**src/rtl/div_pkg.sv**
```systemverilog
// Shared definitions for the signed sequential divider: FSM states, default
// width and the quotient value reported for a zero divisor.
package div_pkg;

    localparam int DIV_WIDTH = 8;

    // Every bit of the divide-by-zero quotient takes this value (all ones).
    localparam logic DBZ_QUOTIENT_BIT = 1'b1;
    localparam logic [DIV_WIDTH-1:0] DBZ_QUOTIENT = {DIV_WIDTH{DBZ_QUOTIENT_BIT}};

    typedef enum logic [1:0] {
        IDLE = 2'd0,
        CALC = 2'd1,
        FIX  = 2'd2,
        DONE = 2'd3
    } div_state_e;

endpackage

```
**src/rtl/prefix_subtractor.sv**
```systemverilog
// Brent-Kung prefix adder computing a + ~b + 1; the carry-in of one is folded
// into the bit-0 generate term, and borrow is the inverted carry-out.
module prefix_subtractor #(
    parameter int N = 9
) (
    input  logic [N-1:0] a,
    input  logic [N-1:0] b,
    output logic [N-1:0] diff,
    output logic         borrow
);

    localparam int LEVELS = $clog2(N);

    // Group carries c[i] = carry out of bits 0..i (up-sweep then down-sweep).
    function automatic logic [N-1:0] prefix_carries(input logic [N-1:0] g_in,
                                                    input logic [N-1:0] p_in);
        logic [N-1:0] g;
        logic [N-1:0] p;
        int           j;
        g = g_in;
        p = p_in;
        for (int l = 0; l < LEVELS; l++) begin
            for (int i = 0; i < N; i++) begin
                j = (i >= (2 ** l)) ? (i - (2 ** l)) : 0;
                if (((i + 1) % (2 ** (l + 1))) == 0) begin
                    g[i] = g[i] | (p[i] & g[j]);
                    p[i] = p[i] & p[j];
                end
            end
        end
        for (int l = LEVELS - 2; l >= 0; l--) begin
            for (int i = 0; i < N; i++) begin
                j = (i >= (2 ** l)) ? (i - (2 ** l)) : 0;
                if ((i >= (2 ** (l + 1))) && (((i + 1) % (2 ** (l + 1))) == (2 ** l))) begin
                    g[i] = g[i] | (p[i] & g[j]);
                    p[i] = p[i] & p[j];
                end
            end
        end
        return g;
    endfunction

    logic [N-1:0] b_inv_s;
    logic [N-1:0] gen_s;
    logic [N-1:0] prop_s;
    logic [N-1:0] carry_s;

    assign b_inv_s = ~b;
    assign prop_s  = a ^ b_inv_s;
    assign gen_s   = {a[N-1:1] & b_inv_s[N-1:1], (a[0] & b_inv_s[0]) | prop_s[0]};
    assign carry_s = prefix_carries(gen_s, prop_s);
    assign diff    = prop_s ^ {carry_s[N-2:0], 1'b1};
    assign borrow  = ~carry_s[N-1];

endmodule

```
**src/rtl/signed_seq_divider.sv**
```systemverilog
// Signed restoring divider: one quotient bit per cycle on operand magnitudes,
// followed by a sign fix-up and a valid/ready result handshake.
module signed_seq_divider
    import div_pkg::*;
#(
    parameter int WIDTH = DIV_WIDTH
) (
    input  logic             clk,
    input  logic             rst,
    input  logic             in_valid,
    output logic             in_ready,
    input  logic [WIDTH-1:0] dividend,
    input  logic [WIDTH-1:0] divisor,
    output logic             out_valid,
    input  logic             out_ready,
    output logic [WIDTH-1:0] quotient,
    output logic [WIDTH-1:0] remainder,
    output logic             div_by_zero,
    output logic             overflow
);

    localparam int CW = $clog2(WIDTH);
    localparam logic [WIDTH-1:0] MIN_NEG  = {1'b1, {(WIDTH-1){1'b0}}};
    localparam logic [WIDTH:0]   ZERO_EXT = {(WIDTH+1){1'b0}};

    div_state_e       state_r;
    div_state_e       state_nxt_s;
    logic [CW-1:0]    count_r;
    logic [WIDTH:0]   rem_r;
    logic [WIDTH:0]   divisor_mag_r;
    logic [WIDTH-1:0] dvd_r;
    logic [WIDTH-1:0] dividend_r;
    logic             dvd_neg_r;
    logic             q_neg_r;
    logic             dbz_r;
    logic             ovf_r;
    logic [WIDTH-1:0] quotient_r;
    logic [WIDTH-1:0] remainder_r;
    logic             out_valid_r;
    logic             dbz_out_r;
    logic             ovf_out_r;

    logic [WIDTH:0]   dividend_ext_s;
    logic [WIDTH:0]   divisor_ext_s;
    logic [WIDTH:0]   dividend_mag_s;
    logic [WIDTH:0]   divisor_mag_s;
    logic [WIDTH:0]   shifted_s;
    logic [WIDTH:0]   trial_diff_s;
    logic             trial_borrow_s;
    logic [WIDTH:0]   neg_q_s;
    logic [WIDTH:0]   neg_r_s;
    logic             neg_q_borrow_unused_s;
    logic             neg_r_borrow_unused_s;
    logic             unused_s;

    // Magnitudes are one bit wider so |-2^(WIDTH-1)| does not wrap.
    assign dividend_ext_s = {dividend[WIDTH-1], dividend};
    assign divisor_ext_s  = {divisor[WIDTH-1], divisor};
    assign dividend_mag_s = dividend[WIDTH-1] ? (ZERO_EXT - dividend_ext_s) : dividend_ext_s;
    assign divisor_mag_s  = divisor[WIDTH-1]  ? (ZERO_EXT - divisor_ext_s)  : divisor_ext_s;

    assign shifted_s = {rem_r[WIDTH-1:0], dvd_r[WIDTH-1]};

    prefix_subtractor #(.N(WIDTH + 1)) u_trial (
        .a      (shifted_s),
        .b      (divisor_mag_r),
        .diff   (trial_diff_s),
        .borrow (trial_borrow_s)
    );

    prefix_subtractor #(.N(WIDTH + 1)) u_neg_q (
        .a      (ZERO_EXT),
        .b      ({1'b0, dvd_r}),
        .diff   (neg_q_s),
        .borrow (neg_q_borrow_unused_s)
    );

    prefix_subtractor #(.N(WIDTH + 1)) u_neg_r (
        .a      (ZERO_EXT),
        .b      (rem_r),
        .diff   (neg_r_s),
        .borrow (neg_r_borrow_unused_s)
    );

    assign unused_s = ^{neg_q_borrow_unused_s, neg_r_borrow_unused_s, neg_q_s[WIDTH],
                        neg_r_s[WIDTH], dividend_mag_s[WIDTH]};

    // State register.
    always_ff @(posedge clk) begin
        if (rst) begin
            state_r <= IDLE;
        end else begin
            state_r <= state_nxt_s;
        end
    end

    // Next-state logic.
    always_comb begin
        state_nxt_s = state_r;
        case (state_r)
            IDLE: begin
                if (in_valid) begin
                    state_nxt_s = CALC;
                end else begin
                    state_nxt_s = IDLE;
                end
            end
            CALC: begin
                if (count_r == {CW{1'b0}}) begin
                    state_nxt_s = FIX;
                end else begin
                    state_nxt_s = CALC;
                end
            end
            FIX: begin
                state_nxt_s = DONE;
            end
            DONE: begin
                if (out_valid_r && out_ready) begin
                    state_nxt_s = IDLE;
                end else begin
                    state_nxt_s = DONE;
                end
            end
            default: begin
                state_nxt_s = IDLE;
            end
        endcase
    end

    // Operand capture, restoring iteration, sign fix-up and result handshake.
    always_ff @(posedge clk) begin
        if (rst) begin
            count_r       <= {CW{1'b0}};
            rem_r         <= ZERO_EXT;
            divisor_mag_r <= ZERO_EXT;
            dvd_r         <= {WIDTH{1'b0}};
            dividend_r    <= {WIDTH{1'b0}};
            dvd_neg_r     <= 1'b0;
            q_neg_r       <= 1'b0;
            dbz_r         <= 1'b0;
            ovf_r         <= 1'b0;
            quotient_r    <= {WIDTH{1'b0}};
            remainder_r   <= {WIDTH{1'b0}};
            out_valid_r   <= 1'b0;
            dbz_out_r     <= 1'b0;
            ovf_out_r     <= 1'b0;
        end else begin
            case (state_r)
                IDLE: begin
                    if (in_valid) begin
                        count_r       <= CW'(WIDTH - 1);
                        rem_r         <= ZERO_EXT;
                        divisor_mag_r <= divisor_mag_s;
                        dvd_r         <= dividend_mag_s[WIDTH-1:0];
                        dividend_r    <= dividend;
                        dvd_neg_r     <= dividend[WIDTH-1];
                        q_neg_r       <= dividend[WIDTH-1] ^ divisor[WIDTH-1];
                        dbz_r         <= (divisor == {WIDTH{1'b0}});
                        ovf_r         <= (dividend == MIN_NEG) && (divisor == {WIDTH{1'b1}});
                        dbz_out_r     <= 1'b0;
                        ovf_out_r     <= 1'b0;
                    end
                end
                CALC: begin
                    rem_r <= trial_borrow_s ? shifted_s : trial_diff_s;
                    dvd_r <= {dvd_r[WIDTH-2:0], ~trial_borrow_s};
                    if (count_r != {CW{1'b0}}) begin
                        count_r <= count_r - {{(CW-1){1'b0}}, 1'b1};
                    end
                end
                FIX: begin
                    if (dbz_r) begin
                        quotient_r  <= {WIDTH{DBZ_QUOTIENT_BIT}};
                        remainder_r <= dividend_r;
                        dbz_out_r   <= 1'b1;
                    end else if (ovf_r) begin
                        quotient_r  <= MIN_NEG;
                        remainder_r <= {WIDTH{1'b0}};
                        ovf_out_r   <= 1'b1;
                    end else begin
                        quotient_r  <= q_neg_r   ? neg_q_s[WIDTH-1:0] : dvd_r;
                        remainder_r <= dvd_neg_r ? neg_r_s[WIDTH-1:0] : rem_r[WIDTH-1:0];
                    end
                end
                DONE: begin
                    if (!out_valid_r) begin
                        out_valid_r <= 1'b1;
                    end else if (out_ready) begin
                        out_valid_r <= 1'b0;
                    end
                end
                default: begin
                    out_valid_r <= 1'b0;
                end
            endcase
        end
    end

    assign in_ready    = (state_r == IDLE) && !rst;
    assign out_valid   = out_valid_r;
    assign quotient    = quotient_r;
    assign remainder   = remainder_r;
    assign div_by_zero = dbz_out_r;
    assign overflow    = ovf_out_r;

endmodule

```
**config.mk**
```make
export PLATFORM = ihp-sg13g2
export DESIGN_NAME = signed_seq_divider
export DESIGN_NICKNAME = d
export VERILOG_FILES = /design/src/rtl/div_pkg.sv /design/src/rtl/prefix_subtractor.sv /design/src/rtl/signed_seq_divider.sv
export SDC_FILE = /design/constraint.sdc
export NUM_CORES = 1
export LEC_CHECK = 0
export CORE_MARGIN = 17
export CORE_UTILIZATION = 34
export DETAILED_ROUTE_END_ITERATION = 16
export DONT_BUFFER_PORTS = 1
export PLACE_DENSITY_LB_ADDON = 0.1
export SYNTH_ARGS = -nofsm -noshare
export SYNTH_HDL_FRONTEND = slang
export SYNTH_SLANG_ARGS = --single-unit
```
**constraint.sdc**
```tcl
create_clock -name clk -period 1.5 [get_ports clk]
set_clock_uncertainty 0.05 [all_clocks]
set_input_delay 0.225 -clock clk [delete_from_list [all_inputs] [get_ports clk]]
set_output_delay 0.225 -clock clk [all_outputs]
set_load 0.05 [all_outputs]
```
# Word level (Yosys, flattened, before mapping)

Cells that the tools add are included.

Output and inout bits: 20
Memories kept: 0
Latch bits: 0
Word-level logic and storage cells: 126
Bits in writable memories: 0
Memory bits (read-only): 0
Bits of input ports: 20
Register bits after elaboration: 61

Multipliers: 0
Reductions and logical operators: 15
Order comparisons: 0
$add $sub $neg: 3
Bitwise operators: 55
Mux-type cells: 28
Divide/modulo/power cells: 0
Equality and inequality tests: 10
Shift operators: 0

Operators with widths:

| cell                                                               | count |
|---|---|
| 8-bit 2-to-1 mux                                                   | 10 |
| 1-bit bitwise AND                                                  | 33 |
| 8-bit one-hot mux with 2 select lines                              | 2 |
| 8-bit XOR                                                          | 3 |
| 8-bit == test (second input constant)                              | 2 |
| 8-bit NOT                                                          | 2 |
| 1-bit OR                                                           | 13 |
| 2-bit inequality test (second input constant)                      | 5 |
| 9-bit 2-to-1 mux                                                   | 1 |
| 9-bit NOT                                                          | 1 |
| 1-bit by 8-bit subtractor with 9-bit output (first input constant) | 1 |
| 9-bit XOR                                                          | 1 |
| 8-bit bitwise AND                                                  | 1 |
| 8-bit zero test                                                    | 1 |
| 2-bit one-hot mux with 4 select lines                              | 1 |
| 1-bit by 8-bit subtractor with 8-bit output (first input constant) | 1 |
| 1-bit 2-to-1 mux                                                   | 7 |
| 3-bit 2-to-1 mux                                                   | 2 |
| 3-bit one-hot mux with 2 select lines                              | 1 |
| 3-bit AND reduction                                                | 2 |
| 2-bit == test (second input constant)                              | 2 |
| 2-bit 2-to-1 mux                                                   | 2 |
| 1-bit one-hot mux with 2 select lines                              | 2 |
| 2-bit AND reduction                                                | 2 |
| 10 further kinds                                                   | 13 |

# Logic depth before layout (Yosys ltp)

Gate-level depths: netlist of run 1.

Word-level depth: 14
Depth in mapped cells: 9
Mapped depth without buffers: 7

# Hierarchy

A second synthesis of run 1 with hierarchy kept.

Cell total of the unflattened synthesis: 588
Area, all modules: 8443.7 um^2

Modules (own cells, without submodules):

| module             | area each (um^2) | instances | cells an instance | sequential area each (um^2) |
|---|---|---|---|---|
| signed_seq_divider | 5912.6           | 1         | 348               | 2939.3 |
| prefix_subtractor  | 843.7            | 3         | 80                | 0.0 |

# Least setup slack after synthesis of run 1

OpenSTA, ideal clock, no wires.

Path kind: register -> register
Start point: reg rem_r[1]
End point: reg rem_r[7]
Stages on the path, launching flop included: 10
Setup time: 0.127 ns
Slack: 0.181 ns
Period minus slack after synthesis: 1.319 ns
Data required time: 1.323 ns
Arrival: 1.142 ns
Buffers on the path: 2
Cell sequence: dfrbpq_1 -> buf_16 -> nand2b_2 -> a221oi_1 -> a221oi_1 -> o21ai_1 -> buf_4 -> nand4_1 -> a21o_1 -> o21ai_1

Word-level cells in the longest chain between the ends: 11
Elaborated cells on any way between the ends: 18
Those cells by class: mux (2); bitwise (16)

RTL lines:

| element                                        | RTL line                                         | text |
|---|---|---|
| start: declaration                             | signed_seq_divider.sv:29                         | `logic [WIDTH:0] rem_r;` |
| start signal: assignment                       | signed_seq_divider.sv:166                        | `rem_r <= trial_borrow_s ? shifted_s : trial_diff_s;` |
| 8-bit bitwise AND or 9-bit XOR (tied branches) | prefix_subtractor.sv:50, prefix_subtractor.sv:49 |  |
| 1-bit bitwise AND (on tied branches)           | prefix_subtractor.sv:26, prefix_subtractor.sv:27 |  |
| 1-bit OR or 1-bit bitwise AND (tied branches)  | prefix_subtractor.sv:26                          | `g[i] = g[i] \| (p[i] & g[j]);` |
| 1-bit OR *                                     | prefix_subtractor.sv:26                          |  |
| 1-bit bitwise AND                              | prefix_subtractor.sv:35                          | `g[i] = g[i] \| (p[i] & g[j]);` |
| 1-bit OR                                       | prefix_subtractor.sv:35                          |  |
| 1-bit bitwise AND                              | prefix_subtractor.sv:35                          |  |
| 1-bit OR                                       | prefix_subtractor.sv:35                          |  |
| 8-bit XOR                                      | prefix_subtractor.sv:52                          | `assign diff = prop_s ^ {carry_s[N-2:0], 1'b1};` |
| 8-bit 2-to-1 mux *                             | signed_seq_divider.sv:166                        |  |
| 8-bit one-hot mux with 2 select lines *        | signed_seq_divider.sv:149                        | `case (state_r)` |

Mark *: on every way between the ends. The rest lies on a longest branch, timed or not.
A chain may end at the register's enable or synchronous reset.

# Worst setup path after layout of run 1

Ends and elaborated chain as after synthesis.

==> metrics, run 1 <==
max_cap viols 0; grt ovf 0; critical path fanouts, max 8; Final Cycle Share 90.84%; die width around 170 um; Post-synth top cells 59 x dfrbpq_1, 56 x nor2_1, 48 x nand2_1; Worst path slowest cell dfrbpq_2; GRT Total Usage under 10%; first-pass GRT wire length 21,670 um; Reg2Reg Launch Point rem_r[1]; area of the core 18,810 um2; violated checks fanout limit; Post-Syn Instances 445; Clock Pin Slew Worst Setup and Hold Paths about 30 ps; GP Congestion 0.5189; CTS Sinks 59; post-layout util 40.54%; Via Count 3,123; largest net degree at the start of global routing 51; I/O Buffers 0; outcome finished, violations left; GRT busiest layer Metal2; die height ~170 um; initial DRC count roughly 130; Power, Total 0.004728 W; post-route ant nets 0; ranking of synthesized cells by area dfrbpq_1 44%, xnor2_1 6.6%, nor2_1 6.2%, nand2_1 5.3%, o21ai_1 4.6%; R2R cell count 8; antenna diode count 0; CP delay by family, top compound AO/OA/AOI/OAI gates; vias per inst roughly 5.7; total CTS buffers 17; final hold vios 0; TritonCTS clock tree done; WP data required roughly 1700 ps; min-delay worst type in2reg; crit-path cells nand2b_2, a221oi_1, a221oi_1, o21ai_1, buf_4, nand4_1, a21o_1, o21ai_1; GR Layer Usage Metal4 0%; cell type with the largest total area after synthesis dfrbpq_1; HPWL after detailed placement about 9700 um; Synth cell types 32; critical path launch point type flip-flop; Pins Over Slew Limit 0; later-pin clock latency in the skew report 330 ps; slowest cell delay on critical path 200 ps; DRC errors left 0; Worst VDD drop 7.465 mV; RSZ-0062 raised after global routing no; tapcell count 0; vias in the first global route 3,265; pre-CTS setup slack 117.0 ps; WHS Path Cells 3; crit end category flip-flop; Synth warnings 1; Initial Utilization 34.84%; Area Overhead vs Synth 16.36%; Peak Freq 733.9 MHz; Rel. slew slack 85.92%; Critical R2R Capture rem_r[7]; clk buf depth 2; Yosys reg bits 59; TNS Setup 0 ps; io pins 40; Leakage 726.0 nW; worst-margin pin slew 353.0 ps; H-tree levels 4; Synth top area share 44.11%; initial antenna violation count 0; Period minus WS final roughly 1400 ps; final worst slack around 140 ps; # rows 36; Placed Cells 498; power per cell area between 600 and 700 nW/um2; share of layout cells above drive strength 1 4.771%; Metal3 Use GR 10.40%; hold endpoint q_neg_r; CP bufs+invs 1; most numerous cell in the Yosys netlist dfrbpq_1; setup violators final 0; Layout Nets 562; Worst Path Arrival between 1500 and 2000 ps; Syn Area/Cell between 10 and 15 um2; CTS Root Cell buf_4; die area 29,870 um2; DRT Pass-1 Iters 4; Post-Syn Area 6554 um2; max-fanout violation count 1; crit path kind reg2reg; most common flop cell mapped by yosys dfrbpq_1; Seq/Total Area, Yosys 44.11%; WL final approximately 14,000 um; Metal2 GRT Util about 16%; WL/cell 24.99 um; hold_sp divisor[7]; reg2reg setup slack 140 ps; Final Non-Filler Cells roughly 550
## cell usage in the layout (no fill, tap or decap), types with 2 or more instances in the layout
| cell type | n |
|---|---|
| o21ai_1 | 33 |
| dlygate4sd3_1 | 16 |
| nand3b_1 | 3 |
| nand2b_1 | 15 |
| mux2_1 | 2 |
| buf_2 | 5 |
| tiehi | 59 |
| a22oi_1 | 13 |
| and2_1 | 2 |
| or4_1 | 2 |
| a21o_1 | 4 |
| nor2b_1 | 24 |
| xor2_1 | 8 |
| nor2_1 | 56 |
| or3_1 | 2 |
| nor4_1 | 3 |
| inv_1 | 17 |
| nor3_1 | 29 |
| a221oi_1 | 13 |
| buf_4 | 2 |
| a21oi_1 | 32 |
| buf_1 | 37 |
| or2_1 | 3 |
| nand3_1 | 5 |
| nand4_1 | 4 |
| nand2_1 | 48 |
| xnor2_1 | 30 |
| buf_8 | 16 |
| dfrbpq_1 | 58 |
## worst max path at each step
stage / startpoint / end / depth (start not counted)
after floorplan: rem_r[1] / rem_r[7] / 9
after global placement: rem_r[1] / rem_r[7] / 8
after detailed placement: rem_r[1] / rem_r[7] / 8
after CTS: rst / dvd_r[7] / 2
after global routing: divisor_mag_r[0] / rem_r[5] / 8
final: rem_r[1] / rem_r[7] / 8
## where the power goes
part | switching (W) | internal (W)
combinational | 0.000482 | 0.000375
sequential | 0.000196 | 0.00237
clock | 0.000491 | 0.000812
total | 0.00117 | 0.00356
## stage by stage
step	hold WS [ps]	instance area, um2
final	25.38	7626
after global routing	12.03	7626
after CTS	0.3776	7488
after detailed placement	238.8	6873
after global placement	234.9	6873
after floorplan	228.2	6975
## cell type report
cell class,count,area (um2)
Multi-Input combinational cell,334,3231
Tie cell,59,428.2
Clock buffer,17,391.9
Clock inverter,5,27.22
Fill cell,1219,11190
Timing Repair Buffer,59,589.7
Inverter,12,65.32
Sequential cell,59,2892
## worst reg2reg max path, stage by stage, from the launching register on
cell and delay [ps]:
dfrbpq_2 200, nand2b_2 120, a221oi_1 170, a221oi_1 130, o21ai_1 120, buf_4 140, nand4_1 120, a21o_1 140
o21ai_1 40
## logic make-up (layout without fill, tap and decap cells)
logic type	Yosys count	count (layout)	synth area share (%)
other	1	59	0.1108
AO/OA/AOI/OAI	95	95	14.81
AND/OR/NAND/NOR	199	199	25.53
buffers and inverters	51	93	6.479
XOR/XNOR	38	38	8.417
multiplexers	2	2	0.5538
flip-flops	59	59	44.11
## routing by layer
metal	vias to the layer above	routed length, um
Metal4	0	286
Metal1	1685	-
Metal5	-	0
Metal3	46	6204
Metal2	1392	7126
## state kept, by name, summed over array words and instances (netlist names)
register	cells
dividend_r	8
remainder	8
state_r	2
dbz_r	1
out_valid	1
rem_r	8
dvd_r	8
ovf_r	1
q_neg_r	1
count_r	3
divisor_mag_r	8
quotient	8
overflow	1
div_by_zero	1
## repair_timing
| action | 4_1_cts | 5_1_grt |
|---|---|---|
| gates resized for setup | 0 | 2 |
| endpoints found under the hold margin | 50 | 4 |
| setup endpoints to repair | 0 | 6 |
| hold buffers | 12 | 4 |
| setup buffers | 0 | 1 |
No activity file was read; power rests on OpenSTA's default activity.
==> run 2: changes to the inputs <==
ABC_AREA = 1   (was not set)
==> run 2 against run 1 <==
Net effect:
- register-to-register slack worse by 60 ps
- clock power hardly changed
- global-route usage is 0.30 points higher
- largest power group unchanged
- the flow still finishes with violations (fanout limit)
- area after synthesis is 6.2% lower
- sequential cell count stayed put
- wire length is 1.5% lower
- synthesized cell count is 4.5% lower
- total power is 37% higher
- setup slack worse by 62 ps
- critical endpoint is now rem_r[0]
==> metrics, run 2 <==
outcome finished, violations left; violated checks fanout limit; die width 168.5 um (-2.5%); Post-synth top cells 76 x a21oi_1, 59 x dfrbpq_1, 53 x nand2_1; post-route ant nets 0 (unchanged); Worst Path Arrival 1580 ps (+70 ps); clk buf depth 2 (unchanged); cell type with the largest total area after synthesis dfrbpq_1; final worst slack 75.31 ps (-62.16 ps); Seq/Total Area, Yosys 47.01% (+2.9 points); area of the core 17,720 um2 (-5.8%); RSZ-0062 raised after global routing yes; Reg2Reg Launch Point rem_r[1]; Post-Syn Instances 425 (-4.5%); Synth top area share 47.01% (+2.9 points); I/O Buffers 0 (unchanged); TritonCTS clock tree done; Pins Over Slew Limit 0 (unchanged); crit end category flip-flop; first-pass GRT wire length 20,940 um (-3.4%); hold_sp dividend[3]; Via Count 3,107 (-0.51%); Syn Area/Cell 14.47 um2 (-1.8%); WL final 13,410 um (-1.5%); Initial Utilization 34.71% (-0.13 points); total CTS buffers 17 (unchanged); WL Metal3 6037 um (-2.7%); DRT Metal2 WL 6873 um (-3.6%); CTS Sinks 59 (unchanged); HPWL after detailed placement 9750 um (+0.84%); final instance area 7497 um2 (-1.7%); final hold vios 0 (unchanged); DRC errors left 0 (unchanged); die area 28,390 um2 (-5.0%); largest net degree at the start of global routing 41 (-20%); worst-margin pin slew 300.7 ps (-52.25 ps); critical path fanouts, max 8 (unchanged); pre-CTS setup slack 16.63 ps (-100.3 ps); power per cell area 865.6 nW/um2 (+40%); CP Launch Point rem_r[1]; most numerous cell in the Yosys netlist a21oi_1; initial antenna violation count 0 (unchanged); fillers 1,128 (-7.5%); Peak Freq 701.9 MHz (-4.4%); # rows 35 (-2.8%); commonest non-fill, non-tap cell in the layout a21oi_1; share of layout cells above drive strength 1 9.091% (+4.3 points); Power, Total 0.006489 W (+37%); Leakage 665.5 nW (-8.3%); io pins 40 (unchanged); later-pin clock latency in the skew report 330 ps (about the same); WHS Path Cells 2 (-1); Metal4 Wirelength 502 um (+76%); GP Congestion 0.4769 (-8.1%); most frequent cells in the layout 75 x a21oi_1, 59 x tiehi, 54 x dfrbpq_1; initial DRC count 122 (-9.0%); Worst VDD drop 13.65 mV (+83%); die height 168.5 um (-2.5%); Clock Pin Slew Worst Setup and Hold Paths 30 ps (about the same); critical path launch point type flip-flop; crit path kind reg2reg; most common flop cell mapped by yosys dfrbpq_1; Rel. slew slack 88.01% (+2.1 points); tapcell count 0 (unchanged); R2R cell count 13 (+5); max-fanout violation count 1 (unchanged); grt ovf 0 (unchanged); min-delay worst type in2reg; antenna diode count 0 (unchanged); H-tree levels 4 (unchanged); CTS Root Cell buf_4; Yosys reg bits 59 (unchanged); Synth cell types 29 (-9.4%); TNS Setup 0 ps (unchanged); setup violators final 0 (unchanged); Synth warnings 1 (unchanged); max_cap viols 0 (unchanged); WL/cell 24.39 um (-2.4%); ranking of synthesized cells by area dfrbpq_1 47%, a21oi_1 11%, o21ai_1 6.9%, nand2_1 6.3%, xnor2_1 4.5%; Period minus WS final 1425 ps (+62.16 ps); vias in the first global route 3,236 (-0.89%); WP data required 1650 ps (about the same); Final Cycle Share 94.98% (+4.1 points); Layout Nets 567 (+0.89%); Post-DP Area 6679 um2 (-2.8%); vias per inst 5.649 (-1.4%); DRT Pass-1 Iters 4 (unchanged); Post-Syn Area 6149 um2 (-6.2%); GRT Total Usage 6.665% (+0.30 points); Area Overhead vs Synth 21.92%
## run 2: cell count changes after synthesis, moves of 5 or more
cell	delta
buf_2	-8
nor2b_1	-22
a21oi_1	+44
nand3_1	+18
nand2b_1	-6
nand2_1	+5
xnor2_1	-11
nor2_1	-33
a21oi_2	+5
a221oi_1	-11
buf_1	-10
o21ai_1	+14
inv_1	+27
nor3_1	-24
## run 2: stage by stage
stage	hold slack (ps)	instances	util [%]
6_report	7.347	550	42.31
5_1_grt	9.398	550	42.31
4_1_cts	4.279	537	41.43
3_5_place_dp	239.6	498	37.70
3_3_place_gp	239.3	498	37.70
2_1_floorplan	216.2	483	-
## run 2: where the power goes
group / total [W] / internal [W] / switching [W]
Combinational: 0.00227 / 0.000947 / 0.00133
Sequential: 0.00293 / 0.00264 / 0.000290
Clock: 0.00129 / 0.000812 / 0.000476
Total: 0.00649 / 0.00440 / 0.00209
## run 2: layout make-up
cell class	instances	area (um2)	share of cell area, %
tie	59	428.2	5.712
clock inverter	5	27.22	0.3630
sequential	59	2899	38.67
multi-input combinational	303	2872	38.31
inverter	42	237.7	3.170
timing repair buffer	65	640.5	8.543
clock buffer	17	391.9	5.227
## run 2: worst paths after layout
check	slack (ps)	to
worst min-delay path	7	dividend_r[3]
worst max-delay path	80	rem_r[0]
worst max register to register	80	rem_r[0]
worst min register to register	250	dividend_r[5]
## run 2: critical path: stages, from the launching register on
cell      delay, ps
dfrbpq_2        200
xnor2_1         100
nor2b_2         140
nor2b_2          50
nand2_2          30
nand3_1          80
nand3_1          60
nand4_1         150
nand2_2          90
buf_8           100
nand2_2          40
nand2_2          30
nand3_1          80
a21oi_2          90
## run 2: metal layers
metal / part of all wire (%) / track usage (%)
Metal5: 0 / 0
Metal4: 3.7 / 0.2573
Metal2: 51 / 16.13
Metal3: 45 / 10.89
## run 2: cells by family (layout without fill, tap and decap cells)
group	count (synthesis)	count (layout)	synth area share (%)
xor+xnor	23	23	5.430
simple gates	135	135	18.27
flops	59	59	47.01
buf+inv	62	129	6.551
other cells	1	59	0.1180
compound gates	145	145	22.63
## run 2: repair_timing
item                                    in CTS  in global routing
pin swaps                                    0                  9
hold buffers                                13                  1
endpoints found under the setup margin       1                  9
resized for setup                            0                 14
cloned                                       0                  0
setup buffers                                4                  8
endpoints found under the hold margin       50                  1
==> run 3: changes to the inputs <==
CORE_MARGIN = not set   (was 17)
==> run 3 against run 2 <==
Net effect:
- the run ends with hold timing, fanout limit unresolved
- worst hold slack got worse by 100 ps
- maximum frequency fell by 1.5%
- non-clock buffer count fell by 12
- register-to-register slack got worse by 20 ps
- global-route usage fell by 0.38 points
- final cell count fell by 2.2%
- final area fell by 0.53%
- sequential share of layout area rose by 0.21 points
- clock-buffer cell count did not move
- largest power group unchanged
- critical path type unchanged
- setup slack got worse by 22 ps
- total power barely moved
- sequential cell count did not move
==> metrics, run 3 (synthesized netlist as in run 2, its figures left out) <==
Power, Total 0.006488 W (about the same); vias in the first global route 3,122 (-3.5%); Worst path slowest cell dfrbpq_2; WP data required 1650 ps (about the same); worst-margin pin slew 280.2 ps (-20.57 ps); Hold WS -96.31 ps (-103.7 ps); grt ovf 0 (unchanged); Worst VDD drop 8.600 mV (-37%); largest net degree at the start of global routing 43 (+4.9%); critical path launch point type flip-flop; Clock Pin Slew Worst Setup and Hold Paths 30 ps (about the same); final hold vios 35 (+35); Sw Ratio 31.74% (-0.49 points); DRT Metal2 WL 6615 um (-3.8%); pre-CTS setup slack 24.87 ps (+8.239 ps); HPWL after detailed placement 9644 um (-1.1%); RSZ-0062 raised after global routing yes; die area 28,720 um2 (+1.2%); crit-path cells xnor2_1, nor2b_2, nor2b_2, nand2_2, nand3_1, nand3_1, nand4_1, nand2_2, buf_8, nor2_2, nor2_1, a21oi_1, nor2_1; io pins 40 (unchanged); WL/cell 23.59 um (-3.3%); GRT Total Usage 6.281% (-0.38 points); max-fanout violation count 1 (unchanged); Layout Nets 555 (-2.1%); internal power 0.004428 W (+0.70%); power per cell area 870.0 nW/um2 (+0.51%); min-delay worst type in2reg; GP Congestion 0.4903 (+2.8%); P_sw 0.002059 W (-1.6%); area of the multi-input gates 2872 um2 (unchanged); area of the core 17,720 um2 (unchanged); I/O Buffers 0 (unchanged); Rel. slew slack 88.83% (+0.82 points); sequential power share 45.2% (about the same); CTS Root Cell buf_4; die height 169.5 um (+0.59%); most frequent cells in the layout 75 x a21oi_1, 59 x tiehi, 54 x dfrbpq_1; H-tree levels 4 (unchanged); tapcell count 0 (unchanged); Pins Over Slew Limit 0 (unchanged); Via Count 3,016 (-2.9%); clk buf depth 2 (unchanged); TritonCTS clock tree done; commonest non-fill, non-tap cell in the layout a21oi_1; fillers 1,121 (-0.62%); reg2reg setup slack 50 ps (-20 ps); clock share of power 19.9% (about the same); Area Overhead vs Synth 21.27%; initial antenna violation count 0 (unchanged); crit end category flip-flop; antenna diode count 0 (unchanged); Leakage 671.1 nW (+0.85%); vias per inst 5.606 (-0.76%); Peak Freq 691.1 MHz (-1.5%); Final Non-Filler Cells 538 (-2.2%); CTS Hold Buffers Added 15 (+2); Final Cycle Share 96.47% (+1.5 points); post-route ant nets 0 (unchanged); die width 169.5 um (+0.59%); Initial Utilization 34.71% (unchanged); # rows 35 (unchanged); Metal4 Wirelength 141 um (-72%); total CTS buffers 17 (unchanged); WL Metal3 5923 um (-1.9%); violated checks hold timing, fanout limit; CTS Sinks 59 (unchanged); max_cap viols 0 (unchanged); final worst slack 53.01 ps (-22.30 ps); share of layout cells above drive strength 1 9.665% (+0.57 points); Placed Cells 494 (-0.80%); FF+latch area 2899 um2 (unchanged); first-pass GRT wire length 20,130 um (-3.9%); WL final 12,690 um (-5.4%); DRC errors left 0 (unchanged); combinational fraction of design power 35.0% (about the same); slowest cell delay on critical path 190 ps (about the same); Worst Path Arrival 1600 ps (+20 ps); setup violators final 0 (unchanged); outcome finished, violations left; Period minus WS final 1447 ps (+22.30 ps); crit path kind reg2reg; DRT Pass-1 Iters 5 (+1); initial DRC count 116 (-4.9%); critical path fanouts, max 8 (unchanged); later-pin clock latency in the skew report 330 ps (about the same)
run 3: cell count changes in the layout (fill, tap and decap cells not counted), sizes merged:
cell / change
buf: -13
dlygate4sd3: +1
run 3: final timing paths:
path                         start               end  depth (start not counted)
setup / recovery  divisor_mag_r[2]          rem_r[1]                         13
hold reg to reg      dividend_r[5]     dividend_r[5]                          2
setup reg to reg  divisor_mag_r[2]          rem_r[1]                         13
hold / removal                 rst  divisor_mag_r[7]                          1
run 3: layout make-up:
cell class | count | area share (%)
multi-input cells | 303 | 38.52
clock buffers | 17 | 5.255
tie cells | 59 | 5.742
repair buffers | 53 | 8.054
clock inverters | 5 | 0.3650
inverters | 42 | 3.187
flip-flops and latches | 59 | 38.88
run 3: what timing repair did:
action / in CTS / in global routing
hold endpoints to repair: 50 / 35
setup buffers: 0 / 7
gates resized for setup: 0 / 17
endpoints found under the setup margin: 0 / 12
run 3: per-layer routing:
| metal | share of wire [%] | GRT usage, % |
|---|---|---|
| Metal2 | 52 | 14.81 |
| Metal4 | 1.1 | 0 |
| Metal3 | 47 | 10.72 |
| Metal5 | 0.095 | 0 |
run 3: stage by stage:
| step | utilization, % | area, um2 | hold WS [ps] | TNS (ps) |
|---|---|---|---|---|
| 2_1_floorplan | - | 6570 | 216.2 | 0 |
| 3_3_place_gp | 37.71 | 6681 | 242.4 | 0 |
| 3_5_place_dp | 37.71 | 6681 | 248.7 | 0 |
| 4_1_cts | 41.45 | 7345 | -98.01 | 0 |
| 5_1_grt | 42.09 | 7457 | -109.8 | -183.7 |
| 6_report | 42.09 | 7457 | -96.31 | 0 |
run 3: critical path, delay by kind of cell (launching register included):
kind / cells / cell delay [ps]
xor+xnor: 1 / 100
compound gates: 1 / 80
simple gates: 10 / 810
flops: 1 / 190
buf+inv: 1 / 100
run 3: power by group through the flow:
stage	clock, W	sequential, W	combinational (W)
after floorplan	0	0.00289	0.00148
after global placement	0	0.00295	0.00197
after detailed placement	0	0.00295	0.00198
after CTS	0.00133	0.00293	0.00206
after global routing	0.00140	0.00297	0.00254
final	0.00129	0.00293	0.00227
